===== src/rtl/array_ctrl_pkg.sv =====
// array_ctrl_pkg: shared types and constants for the array access controller
package array_ctrl_pkg;
    typedef enum logic {INIT, RUN} ctrl_state_t;
    localparam int NUM_REQ = 2;
endpackage


===== src/rtl/rr_arbiter2.sv =====
// rr_arbiter2: two-way round-robin arbiter, ties go to the requester not granted last
module rr_arbiter2
    import array_ctrl_pkg::*;
(
    input  logic [NUM_REQ-1:0] req,
    input  logic               last_grant,
    output logic [NUM_REQ-1:0] grant
);
    always_comb begin
        grant[0] = req[0] & (~req[1] | last_grant);
        grant[1] = req[1] & (~req[0] | ~last_grant);
    end
endmodule


===== src/rtl/array_access_arbiter.sv =====
// array_access_arbiter: clears the array after reset, then shares its port between two requesters
module array_access_arbiter
    import array_ctrl_pkg::*;
#(
    parameter int               WIDTH      = 8,
    parameter int               DEPTH      = 4,
    parameter logic [WIDTH-1:0] INIT_VALUE = '0,
    localparam int              ADDR       = $clog2(DEPTH)
) (
    input  logic                      clk,
    input  logic                      rst,
    input  logic [NUM_REQ-1:0]        req_valid,
    output logic [NUM_REQ-1:0]        req_ready,
    input  logic [NUM_REQ-1:0]        req_we,
    input  logic [NUM_REQ*ADDR-1:0]   req_addr,
    input  logic [NUM_REQ*WIDTH-1:0]  req_wdata,
    output logic [NUM_REQ-1:0]        rsp_valid,
    output logic [WIDTH-1:0]          rsp_rdata,
    output logic                      init_done,
    output logic                      mem_write_en,
    output logic [ADDR-1:0]           mem_write_addr,
    output logic [WIDTH-1:0]          mem_write_data,
    output logic [ADDR-1:0]           mem_read_addr,
    input  logic [WIDTH-1:0]          mem_read_data
);
    if (DEPTH < 2 || (DEPTH & (DEPTH - 1)) != 0) begin : g_bad_depth
        $error("array_access_arbiter: DEPTH must be a power of two >= 2");
    end

    ctrl_state_t          state;
    logic [ADDR-1:0]      init_ptr;
    logic [ADDR-1:0]      rd_addr_q;
    logic                 last_grant;
    logic [NUM_REQ-1:0]   grant;
    logic                 run;
    logic                 sel;
    logic                 gnt_we;
    logic [ADDR-1:0]      gnt_addr;
    logic [WIDTH-1:0]     gnt_wdata;
    logic                 rd_xfer;
    logic                 wr_xfer;

    rr_arbiter2 u_arb (
        .req        (req_valid),
        .last_grant (last_grant),
        .grant      (grant)
    );

    // The grant is only ever raised for a valid requester, so ready doubles as the transfer strobe
    always_comb begin
        run            = (state == RUN) && !rst;
        req_ready      = run ? grant : '0;
        sel            = req_ready[1];
        gnt_we         = sel ? req_we[1] : req_we[0];
        gnt_addr       = sel ? req_addr[ADDR +: ADDR] : req_addr[0 +: ADDR];
        gnt_wdata      = sel ? req_wdata[WIDTH +: WIDTH] : req_wdata[0 +: WIDTH];
        rd_xfer        = |req_ready && !gnt_we;
        wr_xfer        = |req_ready && gnt_we;
        mem_write_en   = !rst && (state == INIT || wr_xfer);
        mem_write_addr = (state == INIT) ? init_ptr : gnt_addr;
        mem_write_data = (state == INIT) ? INIT_VALUE : gnt_wdata;
        mem_read_addr  = rd_xfer ? gnt_addr : rd_addr_q;
    end

    always_ff @(posedge clk) begin
        if (rst) begin
            state      <= INIT;
            init_ptr   <= '0;
            last_grant <= 1'b1;
            rsp_valid  <= '0;
            rsp_rdata  <= '0;
            init_done  <= 1'b0;
            rd_addr_q  <= '0;
        end else begin
            rsp_valid <= rd_xfer ? req_ready : '0;
            if (rd_xfer) begin
                rsp_rdata <= mem_read_data;
                rd_addr_q <= gnt_addr;
            end
            if (|req_ready)
                last_grant <= sel;
            if (state == INIT) begin
                init_ptr <= init_ptr + 1'b1;
                if (init_ptr == ADDR'(DEPTH - 1)) begin
                    state     <= RUN;
                    init_done <= 1'b1;
                end
            end
        end
    end
endmodule

===== config.mk =====
export PLATFORM = asap7
export DESIGN_NAME = array_access_arbiter
export DESIGN_NICKNAME = d
export VERILOG_FILES = /design/src/rtl/array_ctrl_pkg.sv /design/src/rtl/rr_arbiter2.sv /design/src/rtl/array_access_arbiter.sv
export SDC_FILE = /design/constraint.sdc
export NUM_CORES = 1
export LEC_CHECK = 0
export ABC_AREA = 1
export BUFFER_PORTS_ARGS = -buffer_cell BUFx2_ASAP7_75t_R
export CORE_MARGIN = 1.2
export CORE_UTILIZATION = 30
export CORNER = TC
export CTS_CLUSTER_SIZE = 24
export DETAILED_ROUTE_END_ITERATION = 10
export PLACE_DENSITY = 0.54
export REMOVE_ABC_BUFFERS = 1
export SYNTH_ARGS = -nofsm -noshare
export SYNTH_HDL_FRONTEND = slang
export SYNTH_SLANG_ARGS = --single-unit

===== constraint.sdc =====
# times in ps, capacitances in fF
create_clock -name clk -period 760 [get_ports clk]
set_input_delay 152 -clock clk [delete_from_list [all_inputs] [get_ports clk]]
set_output_delay 152 -clock clk [all_outputs]
set_load 0.5 [all_outputs]

===== asap7_excerpts/config.mk =====
# Some lines of asap7/config.mk
# The design's config.mk overrides what is set with ?=.
export DONT_USE_CELLS          = *x1p*_ASAP7* *xp*_ASAP7*
export DONT_USE_CELLS          += SDF* ICG*
export PLACE_DENSITY ?= 0.60
export MIN_ROUTING_LAYER       ?= M2
export MIN_CLK_ROUTING_LAYER   ?= M4
export MAX_ROUTING_LAYER       ?= M7

===== asap7_excerpts/tech.lef =====
# Some lines of asap7/lef/asap7_tech_1x_201209.lef
LAYER M2
  TYPE ROUTING ;
  DIRECTION HORIZONTAL ;
  WIDTH 0.018 ;
  PITCH 0.045 0.036 ;
END M2
LAYER M3
  TYPE ROUTING ;
  DIRECTION VERTICAL ;
  PITCH 0.036 ;
  WIDTH 0.018 ;
END M3
LAYER M4
  TYPE ROUTING ;
  DIRECTION HORIZONTAL ;
  PITCH 0.048 ;
  WIDTH 0.024 ;
END M4
LAYER M5
  TYPE ROUTING ;
  DIRECTION VERTICAL ;
  PITCH 0.048 ;
  WIDTH 0.024 ;
END M5
LAYER M6
  TYPE ROUTING ;
  DIRECTION HORIZONTAL ;
  PITCH 0.064 ;
  WIDTH 0.032 ;
END M6
LAYER M7
  TYPE ROUTING ;
  DIRECTION VERTICAL ;
  PITCH 0.064 ;
  WIDTH 0.032 ;
  TYPE ROUTING ;
  DIRECTION VERTICAL ;
END M7
# Some lines of asap7/lef/asap7sc7p5t_28_R_1x_220121a.lef
SITE asap7sc7p5t
  CLASS CORE ;
  SIZE 0.054 BY 0.270 ;
END asap7sc7p5t

===== asap7_excerpts/setRC.tcl =====
# Some lines of asap7/setRC.tcl
# kohm/um and fF/um, for estimates until the routed wires are extracted.
set_layer_rc -layer M2 -resistance 4.62311E-02 -capacitance 1.84542E-01
set_layer_rc -layer M3 -resistance 3.63251E-02 -capacitance 1.53955E-01
set_layer_rc -layer M4 -resistance 2.03083E-02 -capacitance 1.89434E-01
set_layer_rc -layer M5 -resistance 1.93005E-02 -capacitance 1.71593E-01
set_layer_rc -layer M6 -resistance 1.18619E-02 -capacitance 1.76146E-01
set_layer_rc -layer M7 -resistance 1.25311E-02 -capacitance 1.47030E-01
set_wire_rc -signal -resistance 3.23151E-02 -capacitance 1.73323E-01
set_wire_rc -clock -resistance 5.13971E-02 -capacitance 1.44549E-01

===== asap7_excerpts/cells.lib =====
/* Parts of the Liberty data used for synthesis and timing (excerpt, values as in the source).
   Cells: for some kinds of gate, the type with the most instances after synthesis of run 1. Some
   cells of the worst setup path after synthesis of run 1 are included. Some of that path's arcs
   have their delay table, with only the index points near the path's slews and loads. Of an arc's
   conditions, only those that set its delay on the path are kept. The other tables are samples, cut
   to their first index points. All files have the units and conditions of the first. Other cells,
   attributes and tables are omitted. */
/* asap7/lib/NLDM/asap7sc7p5t_AO_RVT_TT_nldm_211120.lib.gz */
library (asap7sc7p5t_AO_RVT_TT_nldm_211120) {
  delay_model : table_lookup;
  capacitive_load_unit (1,ff);
  leakage_power_unit : "1pW";
  time_unit : "1ps";
  voltage_unit : "1V";
  nom_temperature : 25;
  nom_voltage : 0.7;
  operating_conditions (PVT_0P7V_25C) {
    process : 1;
    temperature : 25;
    voltage : 0.7;
  }
  lu_table_template (delay_template_7x7_x1) {
    variable_1 : input_net_transition;
    variable_2 : total_output_net_capacitance;
  }
  cell (AOI21x1_ASAP7_75t_R) {
    area : 0.11664;
    pin (Y) {
      direction : output;
      function : "(!A1 * !B) + (!A2 * !B)";
      max_capacitance : 23.04;
      timing () {
        related_pin : "B";
        timing_sense : negative_unate;
        timing_type : combinational;
        when : "(A1 * !A2)";
        cell_rise (delay_template_7x7_x1) {
          index_1 ("10, 20, 40, 80");
          index_2 ("1.44, 2.88, 5.76");
          values ( \
            "14.7002, 20.4118, 31.6265", \
            "17.9231, 23.5692, 34.8207", \
            "23.2923, 30.0869, 41.5055", \
            "30.3837, 39.5375, 54.1464" \
          );
        }
      }
    }
    pin (A1) {
      direction : input;
      capacitance : 1.11252;
    }
    pin (A2) {
      direction : input;
      capacitance : 0.963289;
    }
    pin (B) {
      direction : input;
      capacitance : 1.13437;
    }
  }
}
/* asap7/lib/NLDM/asap7sc7p5t_INVBUF_RVT_TT_nldm_220122.lib.gz */
library (asap7sc7p5t_INVBUF_RVT_TT_nldm_211120) {
  lu_table_template (delay_template_7x7_x1) {
    variable_1 : input_net_transition;
    variable_2 : total_output_net_capacitance;
  }
  cell (BUFx6f_ASAP7_75t_R) {
    area : 0.1458;
    pin (Y) {
      direction : output;
      function : "A";
      max_capacitance : 184.32;
      timing () {
        related_pin : "A";
        timing_sense : positive_unate;
        timing_type : combinational;
        cell_rise (delay_template_7x7_x1) {
          index_1 ("20, 40, 80");
          index_2 ("5.76, 11.52");
          values ( \
            "22.1322, 26.3731", \
            "27.1907, 31.4782", \
            "34.1041, 38.4662" \
          );
        }
      }
    }
    pin (A) {
      direction : input;
      capacitance : 1.20287;
    }
  }
  cell (INVx1_ASAP7_75t_R) {
    area : 0.04374;
    leakage_power () {
      value : 51.1588;
    }
    pin (Y) {
      direction : output;
      function : "!A";
      max_capacitance : 46.08;
    }
    pin (A) {
      direction : input;
      capacitance : 0.619928;
    }
  }
}
/* asap7/lib/NLDM/asap7sc7p5t_OA_RVT_TT_nldm_211120.lib.gz */
library (asap7sc7p5t_OA_RVT_TT_nldm_211120) {
  lu_table_template (delay_template_7x7_x1) {
    variable_1 : input_net_transition;
    variable_2 : total_output_net_capacitance;
  }
  power_lut_template (power_template_7x7_x1) {
    variable_1 : input_transition_time;
    variable_2 : total_output_net_capacitance;
  }
  cell (OAI21x1_ASAP7_75t_R) {
    area : 0.11664;
    leakage_power () {
      value : 140.085;
    }
    pin (Y) {
      direction : output;
      function : "(!A1 * !A2) + (!B)";
      max_capacitance : 46.08;
      timing () {
        related_pin : "B";
        timing_sense : negative_unate;
        timing_type : combinational;
        when : "(!A1 * A2)";
        cell_fall (delay_template_7x7_x1) {
          index_1 ("40, 80, 160");
          index_2 ("1.44, 2.88, 5.76");
          values ( \
            "19.4435, 25.0625, 34.3845", \
            "25.3402, 32.9824, 45.1841", \
            "32.9743, 43.1117, 59.5788" \
          );
        }
      }
      internal_power () {
        related_pin : "B";
        when : "(!A1 * A2)";
        rise_power (power_template_7x7_x1) {
          index_1 ("5, 10, 20");
          index_2 ("0.72, 1.44");
          values ( \
            "0.340016, 0.343668", \
            "0.330112, 0.336726", \
            "0.325808, 0.327741" \
          );
        }
      }
    }
    pin (A1) {
      direction : input;
      capacitance : 1.1124;
    }
    pin (A2) {
      direction : input;
      capacitance : 0.952497;
    }
    pin (B) {
      direction : input;
      capacitance : 1.25069;
    }
  }
}
/* asap7/lib/NLDM/asap7sc7p5t_SIMPLE_RVT_TT_nldm_211120.lib.gz */
library (asap7sc7p5t_SIMPLE_RVT_TT_nldm_211120) {
  lu_table_template (delay_template_7x7_x1) {
    variable_1 : input_net_transition;
    variable_2 : total_output_net_capacitance;
  }
  cell (NAND2x1_ASAP7_75t_R) {
    area : 0.08748;
    pin (Y) {
      direction : output;
      function : "(!A) + (!B)";
      max_capacitance : 46.08;
      timing () {
        related_pin : "B";
        timing_sense : negative_unate;
        timing_type : combinational;
        cell_fall (delay_template_7x7_x1) {
          index_1 ("10, 20");
          index_2 ("1.44, 2.88");
          values ( \
            "10.2745, 14.4145", \
            "13.1088, 17.7457" \
          );
        }
      }
    }
    pin (A) {
      direction : input;
      capacitance : 0.990183;
    }
    pin (B) {
      direction : input;
      capacitance : 0.990331;
    }
  }
  cell (NOR2x1_ASAP7_75t_R) {
    area : 0.08748;
    leakage_power () {
      value : 82.0628;
    }
    pin (Y) {
      direction : output;
      function : "(!A * !B)";
      max_capacitance : 46.08;
    }
    pin (A) {
      direction : input;
      capacitance : 1.00136;
    }
    pin (B) {
      direction : input;
      capacitance : 1.01718;
    }
  }
  cell (NOR2x2_ASAP7_75t_R) {
    area : 0.1458;
    pin (Y) {
      direction : output;
      function : "(!A * !B)";
      max_capacitance : 92.16;
      timing () {
        related_pin : "B";
        timing_sense : negative_unate;
        timing_type : combinational;
        cell_rise (delay_template_7x7_x1) {
          index_1 ("10, 20");
          index_2 ("5.76, 11.52");
          values ( \
            "18.6496, 29.9308", \
            "21.7877, 33.1574" \
          );
        }
      }
    }
    pin (A) {
      direction : input;
      capacitance : 1.93079;
    }
    pin (B) {
      direction : input;
      capacitance : 2.05083;
    }
  }
}

### Use of the excerpt's cells after synthesis of run 1

Cells by type
* INVx1: number 23, total area 1.006 µm²
* OAI21x1: number 18, total area 2.100 µm²
* NOR2x1: number 18, total area 1.575 µm²
* NAND2x1: number 8, total area 0.700 µm²
* AOI21x1: number 7, total area 0.816 µm²
* BUFx6f: number 2, total area 0.292 µm²
* NOR2x2: number 2, total area 0.292 µm²
* other types (12): number 51, total area 8.136 µm²
* total: number 129, total area 14.915 µm²

### Slew, load and delay along the worst setup path after synthesis of run 1

OpenSTA, ideal clock, no wires.

* path kind: input to output
* input arrival: 152.0 ps

Arc by arc
* BUFx6f: timing arc A -> Y, edges fall -> fall, slew at the input 0.0 ps, fanout 7, load 7.11 fF, cell delay 17.2 ps
* NOR2x2: timing arc B -> Y, edges fall -> rise, slew at the input 12.8 ps, fanout 6, load 7.52 fF, cell delay 23.0 ps
* OAI21x1: timing arc B -> Y, edges rise -> fall, slew at the input 40.1 ps, fanout 5, load 4.38 fF, cell delay 29.9 ps
* AOI21x1: timing arc B -> Y, edges fall -> rise, slew at the input 37.4 ps, fanout 2, load 2.39 fF, cell delay 27.0 ps
* BUFx6f: timing arc A -> Y, edges rise -> rise, slew at the input 33.3 ps, fanout 10, load 9.60 fF, cell delay 28.3 ps
* NAND2x1: timing arc B -> Y, edges rise -> fall, slew at the input 18.9 ps, fanout 2, load 2.07 fF, cell delay 14.8 ps
* NAND2x1: timing arc A -> Y, edges fall -> rise, slew at the input 18.3 ps, fanout 1, load 0.50 fF, cell delay 14.2 ps

* arrival time: 306.4 ps
* required time: 608.0 ps
* setup slack: 301.6 ps

==> metrics.md, run 1 <==
| Metric | Value |
|---|---|
| Status | finished clean |
| Yosys warns | 1 |
| Gpl congestion | 0.5333 |
| Die Wd | 9.451 µm |
| CP Class | in -> out |
| Max Buffers Root-to-Sink | 2 |
| FMAX | 1874 MHz |
| Max_cap viols | 0 |
| Synth-to-layout area growth | 40.08% |
| Vias post-DR | 1,196 |
| Post-CTS setup buffers | 0 |
| H-tree depth | 1 |
| CTS tree | done |
| Port buffer count | 59 |
| DRC viols | 0 |
| Worst EP required | 608 ps |
| Slowest stage cell, crit path | AOI21x1 |
| Lkg Pwr | 19.35 nW |
| CP Data Arrival Time | 382 ps |
| Inserted Clock Buffers | 3 |
| Routed Antenna Nets | 0 |
| Core area | 47.02 µm² |
| DP HPWL | 286.9 µm |
| DR vias/cell | 5.025 |
| Largest net degree at the start of global routing | 16 |
| Worst hold path type | reg -> reg |
| Worst skew pair latency | 46 ps |
| Non-filler instance count after layout | 238 |
| Worst Skew | 4.424 ps |
| Syn avg cell area | 0.1156 µm² |
| CP Launch Type | primary input |
| RR Startpoint | last_grant |
| Crit path cell chain | BUFx2 > NOR2x2 > OAI21x1 > AOI21x1 > NAND2x1 > NAND2x1 > BUFx2 |
| Crit share post-route | 70.22% |
| Overflow after GRT | 0 |
| Most common cell after layout, fill and taps aside | BUFx2 |
| Share of cells above drive strength 1 | 38.30% |
| Die area | 89.32 µm² |
| Starting density of the core | 31.72% |
| Stages on the worst setup path | 7 |
| Io pins | 60 |
| Nets | 223 |
| Yosys top cell area share | 33.24% |
| Inst Count DP | 234 |
| Area contributors post-synth | DFFHQNx1, OAI21x1, NOR2x1, AO21x1, INVx1 |
| Synth Cell Area | 14.92 µm² |
| Seq cells post-synth | 17 |
| Worst-margin pin slew | 122.0 ps |
| CTS resizes | 0 |
| Vias in the first global route | 1,209 |
| Routed wire length | 329 µm |
| Drt pass-1 iters | 3 |
| Global-route wire length before repair | 530 µm |
| Tmin final | 533.7 ps |
| Clock sinks | 17 |
| Top Family by Delay on Critical Path | compound AO/OA/AOI/OAI gates |
| Synth area leader | DFFHQNx1 |
| # rows | 25 |
| Final Hold Viols | 0 |
| Root buf cell | BUFx2 |
| Crit path largest cell delay | 65 ps |
| Synth cell types | 19 |
| Ant. Diodes | 0 |
| Gr usage total | 4.573% |
| Hold-fix buffers at CTS | 0 |
| Worst vdd ir | 0.9133 mV |
| Initial DRC Count | 22 |
| Per-cell routed wire length | 1.382 µm |
| Power Dens Cells | 3212 nW/µm² |
| Unrepaired setup endpoints after global routing | no |
| CP endpoint | mem_read_addr[0] |
| Mapped Cells | 129 |
| Buffers & Inverters on Critical Path | 2 |
| Commonest non-fill, non-tap cells in the layout | BUFx2, INVx1, OAI21x1, NOR2x1, DFFHQNx1 |
| Reg2reg path depth | 7 |
| Fin. max-slew vios | 0 |
| RR Endpoint | rsp_rdata[5] |
| Die Ht | 9.451 µm |
| TNS Setup | 0 ps |
| Clock transition at the registers of the reported paths | 34 ps |
| Final setup fails | 0 |
| Worst Setup End Kind | output port |
| R2r setup slk | 466 ps |
| Maximum fanout along the worst path | 11 |
| Slew margin rel. | 61.86% |
| Sequential element share of the synthesized area | 33.24% |
| Critical Path Source | rst |
==> routing by layer <==
metal | GRT usage [%] | vias up | wire, µm
M1 | - | 527 | -
M2 | 9.833 | 584 | 137
M3 | 7.962 | 67 | 130
M4 | 3.218 | 18 | 44
M5 | 1.483 | 0 | 17
M6 | 0 | 0 | 0
M7 | 0 | - | 0
==> sequential cells by signal, indices dropped and copies added, names as in the netlist <==
name and count:
last_grant 1, init_done 1, state 1, init_ptr 2, rsp_valid 2, rsp_rdata 8
rd_addr_q 2
==> per-stage QoR <==
step | utilization, % | hold WS [ps] | setup WS (ps) | power, W | instance area, µm²
final | 44.43 | 58.64 | 226.3 | 0.00006710 | 20.89
after global routing | 44.43 | 60.38 | 210.9 | 0.00006917 | 20.89
after CTS | 44.43 | 58.68 | 223.9 | 0.00006769 | 20.89
after detailed placement | 43.04 | 60.04 | 224.1 | 0.00004219 | 20.24
after global placement | 43.04 | 59.28 | 229.7 | 0.00004210 | 20.24
after floorplan | - | 57.30 | 293.7 | 0.00003629 | 14.48
==> worst min-delay path by stage <==
| stage | start | end | slack (ps) | depth (start not counted) |
|---|---|---|---|---|
| finish | init_ptr[1] | init_ptr[1] | 59 | 1 |
| global route | init_ptr[1] | init_ptr[1] | 60 | 1 |
| CTS | init_ptr[1] | init_ptr[1] | 59 | 1 |
| detailed placement | init_ptr[1] | init_ptr[1] | 60 | 1 |
| global placement | init_ptr[1] | init_ptr[1] | 59 | 1 |
| floorplan | init_ptr[1] | init_ptr[1] | 57 | 1 |
==> synth_stat cells (all sizes together) <==
cell type and count:
INV 26, DFFHQN 17, AO21 12, OA21 1
OAI21 18, NAND2 8, AOI21 7, AO221 1
AND2 2, AND3 10, BUF 4, NAND3 2
NOR2 20, OR2 1
==> report_power, final <==
part	switching (W)	total, W	internal [W]
Combinational	0.00000618	0.0000125	0.00000627
Sequential	0.000000756	0.0000284	0.0000276
Clock	0.00000914	0.0000263	0.0000171
Total	0.0000161	0.0000671	0.0000510
==> area by class of cell <==
type	instances	area, µm²
Timing Repair Buffer	59	4.301
Inverter	26	1.283
Clock buffer	4	0.6561
Multi-Input combinational cell	82	8.238
Sequential cell	17	4.957
Tap cell	50	1.458
Fill cell	262	26.13
==> cell families (layout without fill, tap and decap cells) <==
kind of cell | Yosys count | in the layout | share of synthesized area, %
DFF | 17 | 17 | 33.24
AOI/OAI and AO/OA | 39 | 39 | 28.25
and+or+nand+nor | 43 | 43 | 26.98
buffers and inverters | 30 | 89 | 11.53
Power figures use the tool's default switching activity.
==> run 2, diff against run 1 <==
--- a/config.mk
+++ b/config.mk
@@ -5,14 +5,14 @@
 export SDC_FILE = /design/constraint.sdc
 export NUM_CORES = 1
 export LEC_CHECK = 0
-export ABC_AREA = 1
+export ABC_AREA = 0
 export BUFFER_PORTS_ARGS = -buffer_cell BUFx2_ASAP7_75t_R
 export CORE_MARGIN = 1.2
 export CORE_UTILIZATION = 30
 export CORNER = TC
 export CTS_CLUSTER_SIZE = 24
 export DETAILED_ROUTE_END_ITERATION = 10
-export PLACE_DENSITY = 0.54
+export PLACE_DENSITY = 0.55
 export REMOVE_ABC_BUFFERS = 1
 export SYNTH_ARGS = -nofsm -noshare
 export SYNTH_HDL_FRONTEND = slang
==> constraint.sdc (replaced) <==
# times in ps, capacitances in fF
create_clock -name clk -period 530 [get_ports clk]
set_input_delay 106 -clock clk [delete_from_list [all_inputs] [get_ports clk]]
set_output_delay 106 -clock clk [all_outputs]
set_load 0.5 [all_outputs]
==> metrics.md, run 2 <==
| Metric | Value |
|---|---|
| Port buffer count | 59 (unchanged) |
| Slew margin rel. | 70.93% (+9.1 points) |
| Synth Cell Area | 14.03 µm² (-6.0%) |
| Vias post-DR | 1,163 (-2.8%) |
| Cell with the most instances after synthesis | INVx1 |
| Syn avg cell area | 0.1179 µm² (+1.9%) |
| Vias in the first global route | 1,222 (+1.1%) |
| Overflow after GRT | 0 (unchanged) |
| Clock transition at the registers of the reported paths | 30 ps (-4 ps) |
| Final setup fails | 0 (unchanged) |
| Worst Setup End Kind | output port |
| Nets | 211 (-5.4%) |
| Synth top cells by count | INVx1, DFFHQNx1, AND3x1 |
| Design Power | 0.00007690 W (+15%) |
| Mapped Cells | 119 (-7.8%) |
| DRC viols | 0 (unchanged) |
| Seq cells post-synth | 17 (unchanged) |
| Worst vdd ir | 0.7530 mV (-18%) |
| Worst EP required | 424 ps (-184 ps) |
| DR vias/cell | 5.192 (+3.3%) |
| Slowest stage cell, crit path | DFFHQNx1 |
| Fill count | 228 (-13%) |
| Initial DRC Count | 14 (-36%) |
| Max reg flops | 8 (unchanged) |
| Largest net degree at the start of global routing | 20 (+4) |
| Fin. max-slew vios | 0 (unchanged) |
| Synth cell types | 22 (+3) |
| Worst-margin pin slew | 93.03 ps (-29.01 ps) |
| Post-synthesis xor/xnor area fraction | 0% (unchanged) |
| Hold-fix buffers at CTS | 0 (unchanged) |
| Worst Skew | 3.978 ps (-0.4463 ps) |
| Root buf cell | BUFx2 |
| CTS resizes | 0 (unchanged) |
| Simple-gate share of the synthesized area | 22.04% (-4.9 points) |
| H-tree depth | 1 (unchanged) |
| Crit share post-route | 85.55% |
| CP Launch Type | register |
| Clock sinks | 17 (unchanged) |
| Area contributors post-synth | DFFHQNx1, INVx1, AND3x1, OAI21x1, OR3x1 |
| Power Dens Cells | 3999 nW/µm² (+25%) |
| Gr usage total | 4.826% (+0.25 points) |
| Yosys top cell area share | 35.34% (+2.1 points) |
| CP Class | reg -> out |
| Multi-input gate area | 6.780 µm² (-18%) |
| Inserted Clock Buffers | 3 (unchanged) |
| Die Ht | 9.237 µm (-2.3%) |
| CTS tree | done |
| Final Hold Viols | 0 (unchanged) |
| Die Wd | 9.237 µm (-2.3%) |
| Routed wire length | 324 µm (-1.5%) |
| Max Buffers Root-to-Sink | 2 (unchanged) |
| Status | finished clean |
| # rows | 24 (-4.0%) |
| Synth area leader | DFFHQNx1 |
| Max_cap viols | 0 (unchanged) |
| Top Family by Delay on Critical Path | compound AO/OA/AOI/OAI gates |
| Unrepaired setup endpoints after global routing | no |
| Core area | 43.74 µm² (-7.0%) |
| Worst skew pair latency | 44 ps (about the same) |
| CP Data Arrival Time | 347 ps (-34 ps) |
| Buffers & Inverters on Critical Path | 2 (unchanged) |
| Commonest non-fill, non-tap cells in the layout | BUFx2, INVx1, DFFHQNx1, AND3x1, OR3x1 |
| Maximum fanout along the worst path | 19 (+8) |
| Post-CTS setup buffers | 0 (unchanged) |
| Sequential element share of the synthesized area | 35.34% (+2.1 points) |
| Routed Antenna Nets | 0 (unchanged) |
| Starting density of the core | 32.07% (+0.35 points) |
| Asr flop ratio synth | 0% (unchanged) |
| FMAX | 2206 MHz |
| Adder-cell share of the synthesized area | 0% (unchanged) |
| Per-cell routed wire length | 1.446 µm (+4.6%) |
| Main synth FF type | DFFHQNx1 |
| Share of cells above drive strength 1 | 44.89% (+6.6 points) |
| DP HPWL | 279.6 µm (-2.5%) |
| Crit path cell chain | NOR2x2 > NAND2x1 > AO21x2 > INVx8 > AO22x2 > OA211x2 > AOI21x1 > BUFx2 |
| Lkg Pwr | 18.93 nW (-2.2%) |
| Ant. Diodes | 0 (unchanged) |
| Yosys warns | 1 (unchanged) |
| Drt pass-1 iters | 2 (-1) |
| Die area | 85.32 µm² (-4.5%) |
| Largest family of logic cells by synthesized area | compound AO/OA/AOI/OAI gates |
| Global-route wire length before repair | 532 µm (+0.38%) |
| Tmin final | 453.4 ps |
| Most common cell after layout, fill and taps aside | BUFx2 |
| Io pins | 60 (unchanged) |
| Gpl congestion | 0.5112 (-4.1%) |
| TNS Setup | 0 ps (unchanged) |
| Crit path largest cell delay | 83 ps (+18 ps) |
| Sequential cell area | 4.957 µm² (unchanged) |
| Synth-to-layout area growth | 37.11% |
| Worst hold path type | reg -> reg |
| Compound-Gate Fraction of Synth Area | 26.30% (-2.0 points) |
| Top reg by flops | rsp_rdata |
[run 2: metrics by stage]
stage	instance area (µm²)	instances	hold WS [ps]	setup slack (ps)	utilization [%]
global route	19.23	224	54.39	57.94	43.97
CTS	19.23	224	53.43	75.85	43.97
global placement	18.94	220	53.65	93.55	43.30
finish	19.23	224	53.16	76.59	43.97
detailed placement	18.94	220	53.87	91.79	43.30
floorplan	13.06	111	50.97	148.8	-
[run 2: worst paths after layout]
path	depth (start not counted)	start	endpoint	slack [ps]
worst max-delay path	8	state	mem_read_addr[0]	77
worst min-delay path	1	init_done	init_done	53
worst max register to register	7	state	rd_addr_q[0]	229
worst min register to register	1	init_done	init_done	53
[run 2: kinds of logic (layout without fill, tap and decap cells)]
family	Yosys count	count (layout)
buf+inv	36	93
compound gates	33	33
simple gates	33	33
flops	17	17
[run 2: layout make-up]
| cell class | count | area share (%) |
|---|---|---|
| flip-flops and latches | 17 | 25.78 |
| clock buffers | 4 | 1.516 |
| repair buffers | 61 | 23.28 |
| multi-input cells | 66 | 35.25 |
| inverters | 28 | 6.899 |
| well taps | 48 | 7.278 |
[run 2: power breakdown]
group | internal [W] | total [W] | switching [W]
registers | 0.0000398 | 0.0000415 | 0.00000162
logic | 0.00000938 | 0.0000161 | 0.00000672
clock network | 0.00000771 | 0.0000193 | 0.0000116
total | 0.0000569 | 0.0000769 | 0.0000200
[run 2: worst reg2reg max path, delay by kind of cell (launching register included)]
kind / cells / stage delay [ps]
simple gates: 2 / 37
flops: 1 / 83
buf+inv: 1 / 21
compound gates: 4 / 147
[run 2: routing by layer]
| metal | vias up | wire length (µm) | track usage, % |
|---|---|---|---|
| M1 | 496 | - | - |
| M2 | 543 | 110 | 8.372 |
| M3 | 93 | 139 | 8.838 |
| M4 | 31 | 52 | 3.921 |
| M5 | 0 | 21 | 2.700 |
| M6 | 0 | 0 | 0 |
| M7 | - | 0 | 0 |
==> run 3, diff against run 2 <==
--- a/config.mk
+++ b/config.mk
@@ -6,14 +6,17 @@
 export NUM_CORES = 1
 export LEC_CHECK = 0
 export ABC_AREA = 0
+export ABC_CLOCK_PERIOD_IN_PS = 530
 export BUFFER_PORTS_ARGS = -buffer_cell BUFx2_ASAP7_75t_R
 export CORE_MARGIN = 1.2
 export CORE_UTILIZATION = 30
 export CORNER = TC
 export CTS_CLUSTER_SIZE = 24
 export DETAILED_ROUTE_END_ITERATION = 10
-export PLACE_DENSITY = 0.55
+export PLACE_DENSITY_LB_ADDON = 0.12
 export REMOVE_ABC_BUFFERS = 1
 export SYNTH_ARGS = -nofsm -noshare
 export SYNTH_HDL_FRONTEND = slang
+export SYNTH_HIERARCHICAL = 1
+export SYNTH_MINIMUM_KEEP_SIZE = 0
 export SYNTH_SLANG_ARGS = --single-unit
==> metrics.md, run 3 <==
| Metric | Value |
|---|---|
| Status | finished clean |
| Yosys warns | 33 (+32) |
| Top reg by flops | rsp_rdata |
| Clock sinks | 17 (unchanged) |
| Die Wd | 9.447 µm (+2.3%) |
| Initial DRC Count | 19 (+5) |
| CP Launch Type | primary input |
| R2r setup slk | 271 ps (+42 ps) |
| RR Startpoint | last_grant |
| Worst Setup Slack, final | 100.2 ps (+23.62 ps) |
| Syn avg cell area | 0.1242 µm² (+5.4%) |
| HP Start | init_done |
| Worst Skew | 2.615 ps (-1.363 ps) |
| Crit path cell chain | BUFx2 > INVx2 > AOI21x1 > OR3x1 > NAND2x1 > AOI22x1 > BUFx2 |
| Final Cell Area | 20.21 µm² (+5.1%) |
| Drt pass-1 iters | 2 (unchanged) |
| Routed wire length | 358 µm (+10%) |
| Area contributors post-synth | DFFHQNx1, AOI221x1, AND3x1, AO21x1, INVx1 |
| Vias in the first global route | 1,338 (+9.5%) |
| Power Dens Cells | 3966 nW/µm² (-0.83%) |
| Maximum fanout along the worst path | 12 (-7) |
| Slew margin rel. | 62.98% (-7.9 points) |
| Worst skew pair latency | 44 ps (about the same) |
| Port buffer count | 59 (unchanged) |
| Worst hold path type | reg -> reg |
| Crit path largest cell delay | 58 ps (-24 ps) |
| Non-filler instance count after layout | 226 (+0.89%) |
| Synth area leader | DFFHQNx1 |
| Synth Cell Area | 14.90 µm² (+6.2%) |
| Worst Setup End Kind | output port |
| Routed Antenna Nets | 0 (unchanged) |
| Slowest stage cell, crit path | NAND2x1 |
| Synth cell types | 22 (unchanged) |
| Hold EP | init_done |
| Worst-margin pin slew | 118.5 ps (+25.43 ps) |
| TNS Setup | 0 ps (unchanged) |
| Worst EP required | 424 ps (about the same) |
| Final Hold Viols | 0 (unchanged) |
| Crit-path most repeated cell | BUFx2 |
| Most common cell after layout, fill and taps aside | BUFx2 |
| Die Ht | 9.447 µm (+2.3%) |
| Crit share post-route | 81.09% (-4.5 points) |
| Per-cell routed wire length | 1.584 µm (+9.5%) |
| Gpl congestion | 0.5018 (-1.8%) |
| Fill count | 270 (+18%) |
| Global-route wire length before repair | 559 µm (+5.1%) |
| Unrepaired setup endpoints after global routing | no |
| Final setup fails | 0 (unchanged) |
| RR Endpoint | rsp_rdata[0] |
| Max reg flops | 8 (unchanged) |
| # rows | 25 (+4.2%) |
| Tmin final | 429.8 ps (-23.62 ps) |
| Max_cap viols | 0 (unchanged) |
| Synth-to-layout area growth | 35.61% |
| Worst slack, placed | 99.54 ps (+7.753 ps) |
| Synth top cells by count | INVx1, DFFHQNx1, AND3x1 |
| Nets | 211 (unchanged) |
| Finished Core Util | 42.98% (-0.99 points) |
| Cell with the most instances after synthesis | INVx1 |
| FMAX | 2327 MHz (+5.5%) |
| CTS resizes | 0 (unchanged) |
| Share of cells above drive strength 1 | 46.59% (+1.7 points) |
| Fin. max-slew vios | 0 (unchanged) |
| Overflow after GRT | 0 (unchanged) |
| Gr usage total | 4.873% (+0.047 points) |
| Yosys top cell area share | 33.27% (-2.1 points) |
| Inserted Clock Buffers | 3 (unchanged) |
| Core area | 47.02 µm² (+7.5%) |
| DR vias/cell | 5.721 (+10%) |
| Die area | 89.25 µm² (+4.6%) |
| CP Class | in -> out |
| Max Buffers Root-to-Sink | 2 (unchanged) |
| Largest net degree at the start of global routing | 17 (-15%) |
| M3 wire len | 158 µm (+14%) |
| Reg2reg path depth | 5 (-2) |
| Clock transition at the registers of the reported paths | 29 ps (about the same) |
| Sequential element share of the synthesized area | 33.27% (-2.1 points) |
| Mapped Cells | 120 (+0.84%) |
| Ant. Diodes | 0 (unchanged) |
| H-tree depth | 1 (unchanged) |
| Worst vdd ir | 0.7827 mV (+4.0%) |
| Main synth FF type | DFFHQNx1 |
| Seq cells post-synth | 17 (unchanged) |
| CTS tree | done |
| Vias post-DR | 1,293 (+11%) |
| Lkg Pwr | 17.86 nW (-5.6%) |
| DP HPWL | 294.9 µm (+5.5%) |
| Hold path cells | 1 (unchanged) |
| Inst Count DP | 222 (+0.91%) |
| Io pins | 60 (unchanged) |
| Post-DP Area | 19.92 µm² (+5.2%) |
| Starting density of the core | 31.69% (-0.38 points) |
| CP Data Arrival Time | 324 ps (-24 ps) |
| Root buf cell | BUFx2 |
| DRC viols | 0 (unchanged) |
| Asr flop ratio synth | 0% (unchanged) |
| Commonest non-fill, non-tap cells in the layout | BUFx2, INVx1, DFFHQNx1, AND3x1 |
| M4 wire length | 28 µm (-46%) |
| Hold-fix buffers at CTS | 0 (unchanged) |
| WL M2 | 127 µm (+15%) |
| Post-CTS setup buffers | 0 (unchanged) |
run 3: area by class of cell:
cell class	instances	area [µm²]	area share, %
clock buffer	4	0.2916	1.443
inverter	22	1.006	4.978
multi-input combinational	73	8.106	40.12
sequential	17	4.957	24.53
tap	50	1.458	7.215
timing repair buffer	60	4.389	21.72
run 3: how the worst max path moves through the flow:
| stage | end | startpoint | slack (ps) | cells past startpoint |
|---|---|---|---|---|
| 4_1_cts | mem_read_addr[0] | req_valid[1] | 99 | 7 |
| 3_5_place_dp | mem_read_addr[0] | req_valid[1] | 100 | 7 |
| 2_1_floorplan | mem_read_addr[0] | req_valid[1] | 163 | 5 |
| 3_3_place_gp | mem_read_addr[0] | req_valid[1] | 102 | 7 |
| 5_1_grt | mem_read_addr[0] | last_grant | 85 | 6 |
| 6_report | mem_read_addr[0] | req_valid[1] | 100 | 7 |
run 3: cell families after synthesis:
family          synth area share, %
compound gates                32.49
simple gates                  21.92
buf+inv                       12.33
flops                         33.27
run 3: layer usage:
layer  track usage [%]  part of all wire (%)  vias to the layer above
M6                   0                     0                        0
M5               3.635                    12                        0
M2               9.436                    35                      639
M3               8.846                    44                       86
M7                   0                     0                        -
M4               2.161                   7.8                       49
M1                   -                     -                      519
run 3: power by group:
| group | switching (W) | internal (W) | total (W) |
|---|---|---|---|
| Clock | 0.0000118 | 0.00000771 | 0.0000195 |
| Combinational | 0.00000930 | 0.0000100 | 0.0000193 |
| Sequential | 0.00000166 | 0.0000397 | 0.0000413 |
run 3: critical path: cells and delay by family:
family / cells / cell delay (ps)
simple gates: 2 / 105
buf+inv: 3 / 51
compound gates: 2 / 58
run 3: per-stage QoR:
stage	total power [W]	hold slack, ps
floorplan	0.00005321	50.97
CTS	0.00008088	53.42
global route	0.00008326	54.02
finish	0.00008014	52.70
detailed placement	0.00006262	53.89
global placement	0.00006235	53.77
